[src/rtl/svc_rv_scoreboard.sv]
// svc_rv_scoreboard: register-write scoreboard beside the ID stage.
// Keeps one pending-write counter per architectural register (x1..x31).
// Counters count up on issue and down on writeback or squash.
// The ID stall is raised while a source register it reads still has a
// pending write.
// Optional feature macro: SVC_RV_SCOREBOARD_BYPASS_EN. When it is defined,
// a writeback or squash in the current cycle that brings a counter to zero
// releases the stall in that same cycle (regfile write-through).
module svc_rv_scoreboard #(
    parameter int CNT_W = 2
) (
    input  logic       clk,
    input  logic       rst,
    input  logic [4:0] rs1_id,
    input  logic [4:0] rs2_id,
    input  logic       rs1_used,
    input  logic       rs2_used,
    input  logic       issue_valid,
    output logic       issue_ready,
    input  logic [4:0] issue_rd,
    input  logic       issue_reg_write,
    input  logic       wb_valid,
    input  logic [4:0] wb_rd,
    input  logic       kill_valid,
    input  logic [4:0] kill_rd,
    output logic       hazard_rs1,
    output logic       hazard_rs2,
    output logic       stall,
    output logic       err
);

    localparam logic [CNT_W-1:0] CNT_MAX = '1;

    logic [CNT_W-1:0] cnt     [1:31];
    logic [CNT_W-1:0] cnt_nxt [1:31];
    logic [1:0]       dec_n   [1:31];
    logic             inc_n   [1:31];
    logic [31:0]      pend;
    logic [31:0]      full;
    logic             issue_fire;
    logic             any_flt;
    logic [CNT_W+1:0] up;
    logic [CNT_W+1:0] dn;
    logic [CNT_W+1:0] diff;

    // Per-register decrement count from this cycle's writeback and squash (x0 excluded).
    always_comb begin
        for (int unsigned r = 1; r < 32; r++) begin
            dec_n[r] = {1'b0, wb_valid   && (wb_rd   == 5'(r))}
                     + {1'b0, kill_valid && (kill_rd == 5'(r))};
        end
    end

    // Pending and full flags per register; bit 0 (x0) is never pending or full.
    always_comb begin
        pend = '0;
        full = '0;
        for (int unsigned r = 1; r < 32; r++) begin
`ifdef SVC_RV_SCOREBOARD_BYPASS_EN
            // A same-cycle retirement that drains the counter releases the source now.
            pend[r] = ((CNT_W+2)'(cnt[r]) > (CNT_W+2)'(dec_n[r]));
`else
            pend[r] = (cnt[r] != '0);
`endif
            full[r] = (cnt[r] == CNT_MAX);
        end
    end

    // Source hazards and the issue handshake; issue_ready never depends on issue_valid.
    always_comb begin
        hazard_rs1  = rs1_used && pend[rs1_id];
        hazard_rs2  = rs2_used && pend[rs2_id];
        stall       = hazard_rs1 || hazard_rs2;
        issue_ready = !stall && !(issue_reg_write && full[issue_rd]);
        issue_fire  = issue_valid && issue_ready;
    end

    // Per-register increment from a fired issue that writes a non-zero rd.
    always_comb begin
        for (int unsigned r = 1; r < 32; r++) begin
            inc_n[r] = issue_fire && issue_reg_write && (issue_rd == 5'(r));
        end
    end

    // Next counter values: clamp at 0 (underflow) and at max (overflow), flagging either.
    always_comb begin
        any_flt = 1'b0;
        up      = '0;
        dn      = '0;
        diff    = '0;
        for (int unsigned r = 1; r < 32; r++) begin
            up   = (CNT_W+2)'(cnt[r]) + (CNT_W+2)'(inc_n[r]);
            dn   = (CNT_W+2)'(dec_n[r]);
            diff = up - dn;
            if (up < dn) begin
                cnt_nxt[r] = '0;
                any_flt    = 1'b1;
            end else if (diff > (CNT_W+2)'(CNT_MAX)) begin
                cnt_nxt[r] = CNT_MAX;
                any_flt    = 1'b1;
            end else begin
                cnt_nxt[r] = diff[CNT_W-1:0];
            end
        end
    end

    // Counter and sticky error registers; reset overrides every same-cycle event.
    always_ff @(posedge clk) begin
        if (rst) begin
            for (int unsigned r = 1; r < 32; r++) begin
                cnt[r] <= '0;
            end
            err <= 1'b0;
        end else begin
            for (int unsigned r = 1; r < 32; r++) begin
                cnt[r] <= cnt_nxt[r];
            end
            err <= err || any_flt;
        end
    end

endmodule

[config.mk]
export PLATFORM = ihp-sg13g2
export DESIGN_NAME = svc_rv_scoreboard
export DESIGN_NICKNAME = d
export VERILOG_FILES = /design/src/rtl/svc_rv_scoreboard.sv
export SDC_FILE = /design/constraint.sdc
export NUM_CORES = 1
export LEC_CHECK = 0
export BUFFER_PORTS_ARGS = -buffer_cell sg13g2_buf_4
export CORE_MARGIN = 18
export CORE_UTILIZATION = 50
export DETAILED_ROUTE_END_ITERATION = 10
export GPL_TIMING_DRIVEN = 0
export MAX_ROUTING_LAYER = Metal4
export PLACE_DENSITY = 0.69
export SLEW_MARGIN = 10
export SYNTH_ARGS = -nofsm -noshare
export SYNTH_HDL_FRONTEND = slang
export SYNTH_SLANG_ARGS = --single-unit
[constraint.sdc]
create_clock -name clk -period 2.5 [get_ports clk]
set_input_delay 0.125 -clock clk [delete_from_list [all_inputs] [get_ports clk]]
set_output_delay 0.125 -clock clk [all_outputs]
set_load 0.05 [all_outputs]
## Word-level counts from Yosys, hierarchy flattened

Memories as Yosys holds them, arrays and structs flattened.
Index checks and enable logic that the tools add are counted.

| word-level totals | value |
|---|---|
| logic and storage cells | 613 |
| memories kept | 1 |
| output and inout port bits | 5 |
| bits in registers | 1 |
| bits of input ports | 33 |
| latch bits | 0 |
| memory bits (writable) | 62 |
| ROM bits | 0 |

Memories:

| memory | words | width | rd ports | clocked after memory_dff | wr ports | line | text |
|---|---|---|---|---|---|---|---|
| cnt | 31 | 2 | 31 | 0 | 31 | 34 | `logic [CNT_W-1:0] cnt [1:31];` |

| operators by class | value |
|---|---|
| magnitude comparators | 65 |
| reductions and logical operators | 134 |
| multiply operators | 0 |
| bitwise gates (word level) | 31 |
| $add $sub $neg | 93 |
| equal/unequal tests | 124 |
| shifts and indexed selects | 0 |
| mux-type cells | 164 |
| div/mod/pow operators | 0 |

Operator list:

| operator | count |
|---|---|
| 5-bit equality test (second input constant) | 48 |
| 2-bit 2-to-1 mux | 93 |
| 4-bit by 2-bit greater-than comparator with 1-bit output (second input constant) | 31 |
| 3-bit by 2-bit subtractor with 4-bit output | 31 |
| 5-bit by 4-bit equality test with 1-bit output (second input constant) | 24 |
| 1-bit logical AND | 99 |
| 2-bit by 1-bit adder with 3-bit output | 31 |
| 3-bit by 2-bit < comparator with 1-bit output | 31 |
| 1-bit 2-to-1 mux | 68 |
| 1-bit by 1-bit adder with 2-bit output | 31 |
| 2-bit equality test (second input constant) | 31 |
| 2-bit nonzero test | 31 |
| 5-bit by 3-bit equality test with 1-bit output (second input constant) | 12 |
| 1-bit OR | 31 |
| 5-bit by 2-bit equality test with 1-bit output (second input constant) | 6 |
| 5-bit by 6-bit < comparator with 1-bit output (second input constant) | 3 |
| 1-bit binary-select mux with 5-bit select | 3 |
| 5-bit by 1-bit equality test with 1-bit output (second input constant) | 3 |
| 1-bit logical NOT | 2 |
| 1-bit logical OR | 2 |

## Logic depth before layout (Yosys ltp)

An unclocked memory read counts as a cell.

| logic depth | value |
|---|---|
| word-level depth | 77 |
| mapped depth | 17 |
| depth with buffers taken out | 12 |

## Worst setup path after synthesis

No wires, ideal clock.

| timing path | value |
|---|---|
| path type | reg-to-reg |
| start point | register cnt[0][24] (netlist name) |
| end point | register err |
| setup slack | 0.378 ns |
| clock period less this slack | 2.122 ns |
| setup time | 0.126 ns |
| stages on the path, launching flop included | 15 |
| buffers on the path | 2 |
| data arrival time | 1.996 ns |
| path through | dfrbpq_1 buf_4 or2_1 mux2_1 mux4_1 a221oi_1 a21o_2 buf_8 inv_8 nor4_2 mux2_1 a221oi_1 nand3_1 nor4_2 a21oi_1 |

RTL lines:

| what | line | text |
|---|---|---|
| to (signal assigned) | 118 | `err <= err \|\| any_flt;` |
| to (decl) | 29 | `output logic err` |

==> results_dict.tcl <==
set metrics [dict create \
    worst_path_largest_cell_delay_ns 0.27 \
    final_hold_viol_count 0 \
    switchingPower_uw 666 \
    vdd_ir_drop_max_mv 9.80 \
    synth_top_area_share_pct 20.3 \
    taps 0 \
    root_buffer "buf_8" \
    reg2reg_slack_ns -0.1 \
    drc 0 \
    crit_fanout 7 \
    grt-ovfl-total 0 \
    metal2_length_um 19100 \
    rsz0062_at_grt "yes" \
    leakage_uw 0.822 \
    yosys.area.top_type "dfrbpq_1" \
    syn_area_mm2 0.0152 \
    dr.pass1.iters 5 \
    ys_ff_latch 63 \
    die-area_mm2 0.0443 \
    pwr-share-clk_pct 43.1 \
    grt_pass1_wl_um 64400 \
    drv_slew 0 \
    wl_metal3_um 19500 \
    synthDistinctLibCells 39 \
    path_cells "buf_8 -> or2_1 -> mux2_1 -> mux4_1 -> a221oi_1 -> a21o_2 -> buf_8 -> buf_1 -> nand4_1 -> buf_1 -> o21ai_1 -> nand4_1 -> or4_1 -> nor4_2 -> a21oi_2" \
    relSlewSlack_pct 65.6 \
    die_h_um 210 \
    clock.fmax_ghz 0.385 \
    power_density_mw_per_mm2 180 \
    critPathCaptureType "flip-flop" \
    yosysWarnings 2 \
    syn_avg_cell_area_um2 12.2 \
    whs_path_depth 5 \
    hp-start "issue_rd[2]" \
    critPathSlowestCell "or4_1" \
    antenna_found_initial 0 \
    io_pins 38 \
    finalHoldWorstSlack_ns 0.242 \
    p_int_uw 2500 \
    synth_most_common_cell "nand2_1" \
    synth-seq-area-share_pct 20.3 \
    drt-total-wl_um 43500 \
    r2r_end "err" \
    viasPerCell 6.74 \
    drv_fanout 1 \
    track_usage_pct 17.9 \
    cap_violations 0 \
    dp_cells 1380 \
    clk_pin_slew_ns 0.03 \
    status "complete, but fails checks" \
    violations "max-fanout violations, negative setup slack" \
    clock_sinks 63 \
    cts_tree "done" \
    syn_to_final_growth_pct 15.7 \
    finalSetupViolations 1 \
    place.gp.congestion 0.682 \
    worstSetupPathType "reg -> reg" \
    vias 9593 \
    min_path_type "in -> reg" \
    antenna_left 0 \
    worstRegToRegCells 15 \
    cp.arrival_ns 2.77 \
    htree_levels 4 \
    start_util_pct 51.4 \
    skew_ns 0.0254 \
    clockBufferDepth 2 \
    tns_ns -0.0987 \
    first_iter_violations 886 \
    reg2reg_from "cnt[0][26]" \
    synthTopCellsByArea "dfrbpq_1, nand2_1, xnor2_1, nor2_1, mux2_1" \
    grt_max_degree 17 \
    p_seq_share_pct 43.3 \
    cts_buffers 17 \
    timing.final.ws_setup_ns -0.0987 \
    worstHoldEndpoint "cnt[0][31]" \
    layout-drive-gt1-share_pct 12.1 \
    worst_ep_required_time_ns 2.67 \
    finalNonFillerCells 1424 \
    power.share.switching_pct 21.0 \
    place_hpwl_um 34500 \
    period_share_pct 104 \
    grt_pass1_vias 9015 \
    worst_pin_slew_ns 0.862 \
    antenna_cells 0 \
    crit_path_start_kind "flip-flop" \
    final_nets 1458 \
    io_buffer_count 21 \
    min_period_ns 2.60 \
    fp-row-count 45 \
    synthFlopType "dfrbpq_1" \
    combPwrFrac_pct 13.6 \
    clk_latency_ns 0.32 \
    core_mm2 0.0296 \
    netlist_instances 1250 \
    dieWidth_um 210 \
    metal4_length_um 4840 \
    post_drt_wl_per_cell_um 30.5 \
    synthTopCellsByCount "nand2_1, nor2_1, o21ai_1, a21oi_1, buf_1" \
]
==> per-stage QoR <==
| step | area (µm²) | utilization (%) | setup slack [ns] | total power (µW) |
|---|---|---|---|---|
| 6_report | 17600 | 59.5 | -0.0987 | 3170 |
| 5_1_grt | 17600 | 59.5 | -0.0836 | 3280 |
| 4_1_cts | 17300 | 58.5 | 0.00897 | 3160 |
| 3_5_place_dp | 16300 | 55.2 | -0.767 | 1770 |
| 3_3_place_gp | 16000 | 54.0 | -0.328 | 1750 |
| 2_1_floorplan | 15700 | - | 0.378 | 1630 |
==> cells by family after synthesis <==
group                     synth area share [%]
and+or+nand+nor                           38.7
muxes                                     7.90
buffers and inverters                     11.3
xor gates and xnor gates                  9.26
other                                   0.0477
DFF                                       20.3
AOI/OAI and AO/OA                         12.5
==> repair_timing <==
item                                    CTS  global route
endpoints found under the hold margin     0             1
pin swaps                                22            32
hold buffers                              0             1
resized for setup                        32            32
setup buffers                            11            30
endpoints found under the setup margin    8             3
==> sequential cells by signal, summed over array words and instances, names as in the netlist <==
register / cells
cnt: 62
err: 1
==> layout by cell type, fill, tap and decap left out, types with 9 or more instances in the layout <==
cell      synthesis  final
or4_1             9      9
buf_4            20     42
dfrbpq_1         63     54
inv_1            52     53
nand2b_1         36     36
and4_1           12     11
a21oi_1          73     72
nand3b_1         26     26
dfrbpq_2          0      9
and2_1           41     41
a21o_1            9      9
nand3_1          61     61
tiehi             1     63
nor2b_1          31     31
mux4_1           12     12
buf_8             7     15
buf_1            68    131
xor2_1           35     35
mux2_1           41     41
buf_16            0     19
nor2_1          122    104
nor4_2            9     10
buf_2            48     46
a221oi_1         14     14
o21ai_1          77     77
or2_1            23     23
a22oi_1          19     19
nand4_1          33     33
xnor2_1          62     62
nor3_1           57     56
nand2_1         136    136
nor2_2            3     21
nor4_1           31     30
==> area by class of cell <==
type | count | area, µm²
Tie cell | 63 | 457
Clock buffer | 17 | 749
Inverter | 55 | 327
Clock inverter | 1 | 5.44
Sequential cell | 63 | 3100
Multi-Input combinational cell | 988 | 10500
Timing Repair Buffer | 110 | 1150
Fill cell | 1736 | 12000
Buffer | 127 | 1310
==> worst max-delay path, delay by kind of cell (launching register included) <==
family / cells / cell delay [ns]
AO/OA/AOI/OAI: 4 / 0.56
buffers and inverters: 4 / 0.43
flip-flops: 1 / 0.18
multiplexers: 2 / 0.36
AND/OR/NAND/NOR: 5 / 0.93
==> power by group through the flow <==
| stage | combinational (µW) | sequential [µW] | clock, µW |
|---|---|---|---|
| 6_report | 430 | 1370 | 1370 |
| 5_1_grt | 457 | 1370 | 1450 |
| 4_1_cts | 399 | 1370 | 1390 |
| 3_5_place_dp | 385 | 1380 | 0 |
| 3_3_place_gp | 363 | 1380 | 0 |
| 2_1_floorplan | 248 | 1390 | 0 |
==> how the worst max path moves through the flow <==
stage / slack, ns / from / cells after the start / end
3_3_place_gp: -0.33 / cnt[0][16] / 14 / err
2_1_floorplan: 0.38 / cnt[0][24] / 14 / err
3_5_place_dp: -0.77 / issue_rd[0] / 16 / err
5_1_grt: -0.08 / cnt[0][26] / 15 / err
4_1_cts: 0.009 / cnt[0][27] / 16 / err
6_report: -0.1 / cnt[0][26] / 15 / err
==> metal layers <==
layer	up-vias	global-route usage [%]	share of wire [%]
Metal5	-	-	0
Metal4	0	1.48	11
Metal3	617	20.5	45
Metal2	4375	31.0	44
Metal1	4601	-	-
No activity file was read; power rests on OpenSTA's default activity.
